===== src/rtl/fetch_pc_sequencer_pkg.sv =====
// Shared definitions for the fetch PC sequencer: FSM encodings and PC constants.
package fetch_pc_sequencer_pkg;

    // Fetch FSM states
    typedef enum logic [1:0] {
        StRun    = 2'b00,
        StDrain  = 2'b01,
        StHalted = 2'b10
    } fetch_state_e;

    // Default PC loaded on reset
    localparam logic [15:0] RESET_PC_DEFAULT = 16'h0000;

    // Sequential fetch step (16-bit instructions)
    localparam logic [15:0] PC_INC = 16'd2;

endpackage


===== src/rtl/cla16b.sv =====
// 16-bit carry-lookahead adder built from four 4-bit lookahead groups.
module cla16b (
    input  logic [15:0] a,
    input  logic [15:0] b,
    input  logic        cin,
    output logic [15:0] sum,
    output logic        cout
);

    logic [15:0] gen;
    logic [15:0] prop;
    logic [16:0] carry;
    logic [3:0]  grp_gen;
    logic [3:0]  grp_prop;

    assign gen  = a & b;
    assign prop = a ^ b;

    // Group generate/propagate terms
    always_comb begin
        for (int k = 0; k < 4; k++) begin
            grp_prop[k] = prop[4*k] & prop[4*k+1] & prop[4*k+2] & prop[4*k+3];
            grp_gen[k]  = gen[4*k+3]
                        | (prop[4*k+3] & gen[4*k+2])
                        | (prop[4*k+3] & prop[4*k+2] & gen[4*k+1])
                        | (prop[4*k+3] & prop[4*k+2] & prop[4*k+1] & gen[4*k]);
        end
    end

    // Group carries come from the lookahead unit; bit carries are resolved inside each group
    always_comb begin
        carry[0]  = cin;
        carry[4]  = grp_gen[0] | (grp_prop[0] & cin);
        carry[8]  = grp_gen[1] | (grp_prop[1] & grp_gen[0]) | (grp_prop[1] & grp_prop[0] & cin);
        carry[12] = grp_gen[2] | (grp_prop[2] & grp_gen[1]) | (grp_prop[2] & grp_prop[1] & grp_gen[0])
                  | (grp_prop[2] & grp_prop[1] & grp_prop[0] & cin);
        carry[16] = grp_gen[3] | (grp_prop[3] & grp_gen[2]) | (grp_prop[3] & grp_prop[2] & grp_gen[1])
                  | (grp_prop[3] & grp_prop[2] & grp_prop[1] & grp_gen[0])
                  | (grp_prop[3] & grp_prop[2] & grp_prop[1] & grp_prop[0] & cin);
        for (int k = 0; k < 4; k++) begin
            carry[4*k+1] = gen[4*k] | (prop[4*k] & carry[4*k]);
            carry[4*k+2] = gen[4*k+1] | (prop[4*k+1] & gen[4*k])
                         | (prop[4*k+1] & prop[4*k] & carry[4*k]);
            carry[4*k+3] = gen[4*k+2] | (prop[4*k+2] & gen[4*k+1])
                         | (prop[4*k+2] & prop[4*k+1] & gen[4*k])
                         | (prop[4*k+2] & prop[4*k+1] & prop[4*k] & carry[4*k]);
        end
    end

    // Sum bits
    always_comb begin
        sum  = prop ^ carry[15:0];
        cout = carry[16];
    end

endmodule


===== src/rtl/fetch_pc_sequencer.sv =====
// Fetch PC sequencer: owns the fetch PC, drives the imem handshake and applies
// redirects, stalls and HALT, including those arriving while a fetch is outstanding.
module fetch_pc_sequencer
    import fetch_pc_sequencer_pkg::*;
#(
    parameter logic [15:0] RESET_PC = RESET_PC_DEFAULT,
    parameter int unsigned PC_W     = 16
) (
    input  logic            clk,
    input  logic            rst_n,
    input  logic            stall,
    input  logic            redirect,
    input  logic [PC_W-1:0] redirect_pc,
    input  logic            halt,
    output logic            imem_req,
    output logic [PC_W-1:0] imem_addr,
    input  logic            imem_ready,
    output logic            if_valid,
    output logic [PC_W-1:0] if_pc,
    output logic [PC_W-1:0] if_pc_plus2,
    output logic            flush,
    output logic            halted
);

    fetch_state_e    state_q, state_d;
    logic [PC_W-1:0] pc_q, pc_d;
    logic [PC_W-1:0] pend_pc_q, pend_pc_d;
    logic            halt_pend_q, halt_pend_d;

    logic [PC_W-1:0] pc_plus2;
    logic            pc_inc_cout_unused;
    logic            if_valid_raw;
    logic            flush_raw;

    cla16b u_pc_inc (
        .a    (pc_q),
        .b    (PC_INC),
        .cin  (1'b0),
        .sum  (pc_plus2),
        .cout (pc_inc_cout_unused)
    );

    // Next-state, next-PC mux and the combinational pipeline controls
    always_comb begin
        state_d      = state_q;
        pc_d         = pc_q;
        pend_pc_d    = pend_pc_q;
        halt_pend_d  = halt_pend_q;
        if_valid_raw = 1'b0;
        flush_raw    = 1'b0;

        unique case (state_q)
            StRun: begin
                if (redirect) begin
                    flush_raw = 1'b1;
                    if (imem_ready) begin
                        pc_d = redirect_pc;
                    end else begin
                        pend_pc_d   = redirect_pc;
                        halt_pend_d = 1'b0;
                        state_d     = StDrain;
                    end
                end else if (halt) begin
                    flush_raw = 1'b1;
                    if (imem_ready) begin
                        state_d = StHalted;
                    end else begin
                        halt_pend_d = 1'b1;
                        state_d     = StDrain;
                    end
                end else if (stall) begin
                    // Hold pc; the same address is refetched next cycle
                end else if (imem_ready) begin
                    if_valid_raw = 1'b1;
                    pc_d         = pc_plus2;
                end
            end

            StDrain: begin
                // The outstanding fetch is wrong-path; keep its address stable until ready
                if (redirect) begin
                    pend_pc_d   = redirect_pc;
                    halt_pend_d = 1'b0;
                    flush_raw   = 1'b1;
                end else if (halt) begin
                    halt_pend_d = 1'b1;
                end
                if (imem_ready) begin
                    if (halt_pend_d) begin
                        state_d = StHalted;
                    end else begin
                        pc_d    = pend_pc_d;
                        state_d = StRun;
                    end
                end
            end

            StHalted: begin
                // Only reset leaves HALTED
            end

            default: begin
                state_d = StRun;
            end
        endcase
    end

    // Architectural state registers
    always_ff @(posedge clk or negedge rst_n) begin
        if (!rst_n) begin
            state_q     <= StRun;
            pc_q        <= RESET_PC;
            pend_pc_q   <= '0;
            halt_pend_q <= 1'b0;
        end else begin
            state_q     <= state_d;
            pc_q        <= pc_d;
            pend_pc_q   <= pend_pc_d;
            halt_pend_q <= halt_pend_d;
        end
    end

    // Outputs; controls are forced quiet while reset is asserted
    always_comb begin
        imem_req    = rst_n & (state_q != StHalted);
        imem_addr   = pc_q;
        if_pc       = pc_q;
        if_pc_plus2 = pc_plus2;
        if_valid    = rst_n & if_valid_raw;
        flush       = rst_n & flush_raw;
        halted      = rst_n & (state_q == StHalted);
    end

endmodule

===== config.mk =====
export PLATFORM = ihp-sg13g2
export DESIGN_NAME = fetch_pc_sequencer
export DESIGN_NICKNAME = d
export VERILOG_FILES = /design/src/rtl/fetch_pc_sequencer_pkg.sv /design/src/rtl/cla16b.sv /design/src/rtl/fetch_pc_sequencer.sv
export SDC_FILE = /design/constraint.sdc
export NUM_CORES = 1
export LEC_CHECK = 0
export ABC_AREA = 1
export BUFFER_PORTS_ARGS = -buffer_cell sg13g2_buf_2
export CORE_UTILIZATION = 45
export DETAILED_ROUTE_END_ITERATION = 16
export PLACE_DENSITY_LB_ADDON = 0.3
export SYNTH_ARGS = -nofsm -noshare
export SYNTH_HDL_FRONTEND = slang
export SYNTH_SLANG_ARGS = --single-unit

===== constraint.sdc =====
create_clock -name clk -period 1.6 [get_ports clk]
set_input_delay 0.16 -clock clk [delete_from_list [all_inputs] [get_ports clk]]
set_output_delay 0.16 -clock clk [all_outputs]
set_load 0.02 [all_outputs]

==> impl_metrics.toml, run 1 <==
[yosys]
yosysTopAreaCell = "dfrbpq_1"
ys_seq_elements = 35
yosys.area.top_type_share_pct = 48.8
synthCells = 216
ys_warn_count = 1
ys_seq_area_share_pct = 48.8
syn_area_mm2 = 0.00351
ys_types = 26
synth.avg_cell_area_um2 = 16.3
synth_nets = 238
yosys-top-cells-area = "dfrbpq_1 49%, mux2_1 8.3%, nand2_1 5.4%, buf_1 5.0%, a22oi_1 4.6%"

[routing]
drt-initial-drc-count = 72
vias = 1835
drtPass1Iterations = 4
routed_wirelength_mm = 8.33
via_per_inst = 5.73
wire_per_inst_um = 26.0
final_antenna_net_count = 0
drcViolationCount = 0

[global_route]
grt_pass1_wl_mm = 12.9
grt_max_degree = 9
grt_pass1_vias = 1954
grtUsageTotal_pct = 7.61
gr-total-overflow = 0
antenna_found_initial = 0

[clock_network]
clkTransAtPathRegs_ps = 40
h-tree-depth = 3
cts_tree = "built"
cts_buffer_depth = 2
clockRootBuffer = "buf_4"
numCtsBuffers = 9
cts.sinks = 35
clk_latency_ps = 230

[sta]
maxSlewViolCount = 0
worst_pin_slew_ps = 237
max_freq_ghz = 0.592
min_period_ps = 1690
drv_fanout = 0
timing_hold_violations_final = 0
setup_viol = 4
max_slew_margin_pct = 90.6
rsz0062_at_grt = "yes"
min_period_over_period_pct = 106
fin_ws_ps = -89.3
fin_skew_ps = 4.43

[die]
io_pins = 74
die_h_um = 123
tap_cells = 0
dieWidth_um = 123
dieArea_mm2 = 0.0152
start_util_pct = 48.1
coreArea_mm2 = 0.00730
num_rows = 22

[place]
hpwl_mm = 6.30
numPortBuffers = 73
dp_cells = 287
gp_congestion = 0.535
placed_cell_area_mm2 = 0.00415

[worst_hold_path]
hold_path_class = "in2reg"
whs_path_depth = 2

[critical_path]
r2r_end = "if_pc[14]"
cp.arrival_ps = 1530
worstSetupStartpoint = "if_pc[3]"
critical_path.endpoint = "if_pc_plus2[15]"
crit_path_end_kind = "output port"
cp.required_ps = 1440
reg2reg_from = "if_pc[3]"
start_kind = "flop"
r2r_slack_ps = 70
reg2reg_depth = 13
worstSetupPathType = "reg2out"
crit_fanout = 3

[layout]
layout-drive-gt1-share_pct = 32.8
design_area_mm2 = 0.00456
diodes = 0
syn2layout_area_growth_pct = 29.9
multiInputGateArea_mm2 = 0.00149
regArea_mm2 = 0.00172
finalNetCount = 339
fill_cells = 387
layout.cells.non_filler = 320

[pwr]
p_per_area_mw_per_mm2 = 412
power.leakage_nw = 201
ir_worst_vdd_uv = 2540

[run_status]
failed_checks = "setup timing"
status = "finished with violations"

[job]
maxCapViolCount = 0
## metrics by stage
| step | setup TNS, ps | power [mW] | worst slack, ps | hold slack [ps] | util [%] |
|---|---|---|---|---|---|
| 2_1_floorplan | 0 | 1.34 | 11.0 | 257 | - |
| 3_3_place_gp | 0 | 1.44 | 98.0 | 276 | 56.9 |
| 3_5_place_dp | -2.72 | 1.44 | -2.72 | 280 | 56.9 |
| 4_1_cts | -414 | 1.88 | -102 | 123 | 61.3 |
| 5_1_grt | -757 | 1.95 | -208 | 105 | 62.4 |
| 6_report | -190 | 1.88 | -89.3 | 130 | 62.4 |
## final cells by class
cell class / count / area share [%]
clock buffers: 9 / 2.87
flip-flops and latches: 35 / 37.8
inverters: 22 / 2.79
multi-input cells: 133 / 32.6
repair buffers: 116 / 23.4
clock inverters: 5 / 0.597
## kinds of logic (layout without fill, tap and decap cells)
logic type      count (synthesis)  count (layout)  synth area share [%]
xor+xnor                        9               9                  3.72
mux                            16              16                  8.27
simple gates                   66              66                  16.3
buf+inv                        48             152                  9.30
flops                          35              35                  48.8
compound gates                 42              42                  13.6
## placed cells by master, fill, tap and decap left out, types with 8 or more instances in the layout
cell type	netlist	routed
a221oi_1	11	11
a22oi_1	15	15
buf_1	24	39
buf_2	1	70
buf_4	0	11
dfrbpq_1	35	31
inv_1	22	25
mux2_1	16	16
nand2_1	26	24
nor2_1	12	9
o21ai_1	8	8
xnor2_1	8	8
## sequential cells by signal, indices dropped and copies added, names as in the netlist
name         cells
halt_pend_q      1
pend_pc_q       16
state_q          2
if_pc           16
## power breakdown
group	switching [mW]	total (mW)	internal [mW]
registers	0.0215	1.21	1.19
logic	0.134	0.234	0.0995
clock network	0.216	0.432	0.215
## repair_timing
item,4_1_cts,5_1_grt
hold endpoints to repair,0,0
endpoints found under the setup margin,4,11
resized for setup,9,10
gates cloned,0,0
setup buffers,16,10
pin swaps,7,8
hold buffers,0,0
## synthesized netlist by cell type
cell       n
dfrbpq_1  35
nand2_1   26
buf_1     24
inv_1     22
mux2_1    16
a22oi_1   15
nor2_1    12
a221oi_1  11
o21ai_1    8
xnor2_1    8
nand3_1    7
a21oi_1    6
and2_1     3
nand2_2    3
nand4_1    3
nor3_1     3
nor3_2     3
nor2b_1    2
nor4_1     2
a21o_1     1
a21oi_2    1
buf_2      1
buf_8      1
nand3b_1   1
nor2_2     1
xor2_1     1
## critical path, stage by stage (launching register included)
cell and delay [ps]:
dfrbpq_2 210, inv_4 40, nor3_2 110, nand4_1 180, nor3_2 130, nand3_1 120, buf_4 110, nor2_2 50
nand3_1 120, nand2_1 70, nand2_2 70, buf_8 90
## worst min path at each step
stage	slack [ps]	endpoint	from
after floorplan	260	halt_pend_q	rst_n
final	130	pend_pc_q[3]	redirect_pc[3]
after CTS	120	pend_pc_q[8]	redirect_pc[8]
after detailed placement	280	halt_pend_q	halt_pend_q
after global routing	110	pend_pc_q[1]	redirect_pc[1]
after global placement	280	halt_pend_q	halt_pend_q
## layer usage
layer	share of wire, %	wire length (µm)	vias up	track usage [%]
Metal5	0	0	-	0
Metal3	43	3600	41	11.8
Metal2	54	4490	832	19.1
Metal4	2.8	236	0	0.458
Metal1	-	-	962	-
(Power assumes the default switching activity.)
==> inputs of run 2 (changes only) <==
- ABC_AREA: 1 -> not set
- BUFFER_PORTS_ARGS: -buffer_cell sg13g2_buf_2 -> -buffer_cell sg13g2_buf_1
==> impl_metrics.toml, run 2 <==
[place]
dp_slack_ps = 208
numPortBuffers = 73
gp_congestion = 0.509
hpwl_mm = 6.45

[yosys]
ys_seq_elements = 35
synth_nets = 268
ys_types = 23
synth.most_common_cell = "dfrbpq_1"
synth.avg_cell_area_um2 = 15.4
synthCells = 246
synthTopCellsByCount = "35 x dfrbpq_1, 32 x buf_1, 29 x o21ai_1"
ys_warn_count = 1
yosys.area.top_type_share_pct = 45.3
yosys-top-cells-area = "dfrbpq_1 45%, o21ai_1 7.0%, mux2_1 6.7%, buf_1 6.1%, nor2_1 4.8%"
ys_seq_area_share_pct = 45.3
syn_area_mm2 = 0.00378
yosysTopAreaCell = "dfrbpq_1"
synthFlopType = "dfrbpq_1"

[sta]
fin_skew_ps = 5.10
setup_viol = 0
rsz0062_at_grt = "yes"
timing_hold_violations_final = 0
min_period_ps = 1530
drv_fanout = 0
worst_pin_slew_ps = 250
fin_ws_ps = 71.7
holdWs_ps = 92.3
min_period_over_period_pct = 95.5
max_slew_margin_pct = 90.0
tns_ps = 0
maxSlewViolCount = 0
max_freq_ghz = 0.654

[critical_path]
cpMostUsedCell = "buf_1"
worstSetupPathType = "reg2out"
cp.required_ps = 1440
slowest_stage = "nor3_1"
max_stage_delay_ps = 250
crit_buf_inv = 3
start_kind = "flop"
cp.arrival_ps = 1370
crit_path_cell_trace = "nand4_1, buf_2, buf_1, nor3_1, xor2_1, buf_1"
crit_family = "buffers and inverters"
crit_path_end_kind = "output port"
crit_fanout = 7

[job]
maxCapViolCount = 0

[routing]
via_per_inst = 5.90
routed_wirelength_mm = 8.28
final_antenna_net_count = 0
wire_per_inst_um = 24.6
wl_metal2_mm = 4.40
drtPass1Iterations = 4
vias = 1988
drt-initial-drc-count = 94
drcViolationCount = 0
top_layer_used = "Metal4"
routed-wl-metal4_um = 209
routed-wl-metal3_mm = 3.67

[die]
num_rows = 23
die_h_um = 127
dieArea_mm2 = 0.0161
io_pins = 74
dieWidth_um = 127
tap_cells = 0
coreArea_mm2 = 0.00793
start_util_pct = 47.7

[global_route]
antenna_found_initial = 0
grt_pass1_vias = 1988
gr-total-overflow = 0
grt_max_degree = 9
grtUsageTotal_pct = 7.31
grt_pass1_wl_mm = 12.8

[worst_hold_path]
hold_path_class = "in2reg"

[clock_network]
holdBufCountCts = 0
clockRootBuffer = "buf_4"
clk_latency_ps = 230
cts_buffer_depth = 2
h-tree-depth = 3
cts_tree = "built"
cts.sinks = 35
clkTransAtPathRegs_ps = 40
numCtsBuffers = 9

[layout]
layout_commonest_cell = "buf_1"
syn2layout_area_growth_pct = 19.6
finalNetCount = 356
most-common-layout-cells = "102 x buf_1, 34 x dfrbpq_1, 29 x o21ai_1"
layout-drive-gt1-share_pct = 5.64
diodes = 0

[pwr]
p_per_area_mw_per_mm2 = 847
ir_worst_vdd_uv = 6570
power.leakage_nw = 229

[run_status]
status = "complete, no violations"
-- run 2: what timing repair did --
item,4_1_cts,5_1_grt
gates resized for setup,1,4
setup buffers,0,5
endpoints found under the setup margin,1,6
pin swaps,0,5
-- run 2: final cells by class --
cell class	instances	area, µm²
repair buffers	109	804
clock buffers	9	131
fillers	458	3400
clock inverters	5	27.2
multi-input cells	167	1780
inverters	12	65.3
flip-flops and latches	35	1720
-- run 2: cells by family after synthesis --
family                 Yosys count  share of synthesized area, %
buffers and inverters           44                          7.86
multiplexers                    14                          6.71
XOR/XNOR                        14                          5.37
AND/OR/NAND/NOR                 80                          18.6
flip-flops                      35                          45.3
AO/OA/AOI/OAI                   59                          16.1
-- run 2: routing by layer --
| layer | track usage, % | vias up |
|---|---|---|
| Metal5 | 0 | - |
| Metal4 | 0 | 0 |
| Metal3 | 10.9 | 43 |
| Metal2 | 19.4 | 897 |
| Metal1 | - | 1048 |
-- run 2: worst paths after layout --
check	slack, ps	to	cells after the start	start
hold / removal	90	state_q[0]	2	imem_ready
setup / recovery	70	if_pc_plus2[10]	6	if_pc[6]
min in group asynchronous	200	halt_pend_q	1	rst_n
max in group asynchronous	870	if_pc[8]	3	rst_n
hold reg to reg	310	pend_pc_q[4]	2	pend_pc_q[4]
setup reg to reg	310	if_pc[12]	7	state_q[0]
-- run 2: worst reg2reg max path, stage delays in order (launching register included) --
cell and delay (ps):
dfrbpq_1 240, nor2b_1 160, o21ai_1 60, o21ai_1 210
buf_2 200, buf_2 150, o21ai_1 90, o21ai_1 40
-- run 2: where the power goes --
| part | internal (mW) | switching [mW] |
|---|---|---|
| sequential | 1.69 | 0.224 |
| clock | 0.215 | 0.217 |
| combinational | 0.544 | 0.944 |
-- run 2: through the flow --
stage               area, µm²  power (mW)  instances  utilization (%)
finish                   4530        3.83        337             57.1
floorplan                3780        2.91        246                -
global placement         4310        3.39        318             54.4
CTS                      4480        3.86        332             56.5
global route             4530        4.07        337             57.1
detailed placement       4310        3.41        318             54.4
==> inputs of run 3 (changes only) <==
==> constraint.sdc (replaced) <==
create_clock -name clk -period 1.6 [get_ports clk]
set_input_delay 0 -clock clk [delete_from_list [all_inputs] [get_ports clk]]
set_output_delay 0 -clock clk [all_outputs]
set_load 0.01 [all_outputs]
==> impl_metrics.toml, run 3 (synthesis gave the netlist of run 2 again) <==
[run_status]
status = "complete, no violations"

[global_route]
grt_pass1_wl_mm = 13.7
grtUsageTotal_pct = 7.81
grt_max_degree = 9
gr-total-overflow = 0
antenna_found_initial = 0
grt_pass1_vias = 2095

[clock_network]
cts.sinks = 35
clockRootBuffer = "buf_4"
cts_buffer_depth = 2
clkTransAtPathRegs_ps = 40
numCtsBuffers = 9
h-tree-depth = 3
cts_tree = "built"
clk_latency_ps = 220

[routing]
routed_wirelength_mm = 8.66
wire_per_inst_um = 24.8
final_antenna_net_count = 0
drtPass1Iterations = 4
via_per_inst = 5.91
drcViolationCount = 0
vias = 2062
drt-initial-drc-count = 137

[sta]
max_freq_ghz = 0.714
min_period_over_period_pct = 87.6
timing_hold_violations_final = 0
rsz0062_at_grt = "no"
drv_fanout = 0
maxSlewViolCount = 0
min_period_ps = 1400
fin_skew_ps = 3.16
worst_pin_slew_ps = 286
setup_viol = 0
tns_ps = 0
fin_ws_ps = 199
max_slew_margin_pct = 88.6

[pwr]
ir_worst_vdd_uv = 11200
power.leakage_nw = 221
total_power_mw = 3.62
p_per_area_mw_per_mm2 = 761

[critical_path]
cpMostUsedCell = "buf_1"
r2r_slack_ps = 330
max_stage_delay_ps = 240
crit_cells = 6
crit_path_end_kind = "output port"
reg2reg_depth = 5
cp.required_ps = 1600
start_kind = "flop"
crit_path_cell_trace = "nand4_1, nor4_2, buf_1, and2_1, xor2_1, buf_1"
crit_buf_inv = 2
worstSetupPathType = "reg2out"
slowest_stage = "dfrbpq_1"
worstSetupStartpoint = "if_pc[4]"
critical_path.endpoint = "if_pc_plus2[14]"
r2r_end = "if_pc[7]"
crit_family = "simple AND/OR/NAND/NOR gates"
cp.arrival_ps = 1400
reg2reg_from = "if_pc[1]"
crit_fanout = 6

[die]
start_util_pct = 47.7
tap_cells = 0
dieArea_mm2 = 0.0161
num_rows = 23
coreArea_mm2 = 0.00793
die_h_um = 127
io_pins = 74
dieWidth_um = 127

[layout]
layout-drive-gt1-share_pct = 3.15
diodes = 0
most-common-layout-cells = "104 x buf_1, 35 x dfrbpq_1, 29 x o21ai_1"
finalNetCount = 368
final_util_pct = 60.0
syn2layout_area_growth_pct = 25.6
layout_commonest_cell = "buf_1"

[place]
hpwl_mm = 6.81
gp_congestion = 0.497
numPortBuffers = 73
dp_slack_ps = 301

[worst_hold_path]
hold_path_class = "in2async"

[job]
maxCapViolCount = 0
run 3: cell types whose count changed in the layout (fill, tap and decap cells not counted):
| cell | delta |
|---|---|
| buf_2 | -7 |
| buf_1 | +2 |
| dfrbpq_1 | +1 |
| dlygate4sd3_1 | +17 |
| dfrbpq_2 | -1 |
run 3: worst min-delay path by stage:
stage | end | cells past startpoint | from | slack (ps)
finish | halt_pend_q | 1 | rst_n | 30
global route | pend_pc_q[2] | 1 | rst_n | 10
CTS | pend_pc_q[2] | 1 | rst_n | 20
detailed placement | state_q[0] | 2 | imem_ready | 160
global placement | state_q[0] | 2 | imem_ready | 160
floorplan | state_q[0] | 1 | imem_ready | 60
run 3: metrics by stage:
| step | std cells | area [µm²] | hold slack (ps) |
|---|---|---|---|
| finish | 349 | 4750 | 25.9 |
| global route | 349 | 4750 | 10.7 |
| floorplan | 246 | 3780 | 58.7 |
| CTS | 349 | 4740 | 17.7 |
| detailed placement | 318 | 4310 | 157 |
| global placement | 318 | 4310 | 159 |
run 3: area by class of cell:
cell class / instances / area, µm²
Timing Repair Buffer: 121 / 1030
Inverter: 12 / 65.3
Clock buffer: 9 / 131
Multi-Input combinational cell: 167 / 1780
Clock inverter: 5 / 27.2
Sequential cell: 35 / 1710
Fill cell: 441 / 3180
run 3: layer usage:
metal	GRT usage (%)	routed length [µm]
Metal5	0	0
Metal4	0	287
Metal3	11.5	3650
Metal2	20.8	4720
run 3: where the power goes:
part	total, mW	internal (mW)	switching (mW)
combinational	1.27	0.549	0.721
sequential	1.92	1.69	0.233
clock	0.428	0.215	0.213
total	3.62	2.45	1.17
run 3: worst reg2reg max path, stage by stage, from the launching register on:
cell and delay (ps):
dfrbpq_1 190, buf_1 160, nand3_1 300, nor3_1 250
a221oi_1 140, o21ai_1 110
run 3: what timing repair did:
action                                 4_1_cts  5_1_grt
endpoints found under the hold margin       19        0
setup buffers                                0        0
gates resized for setup                      0        1
hold buffers                                17        0
setup endpoints to repair                    0        1
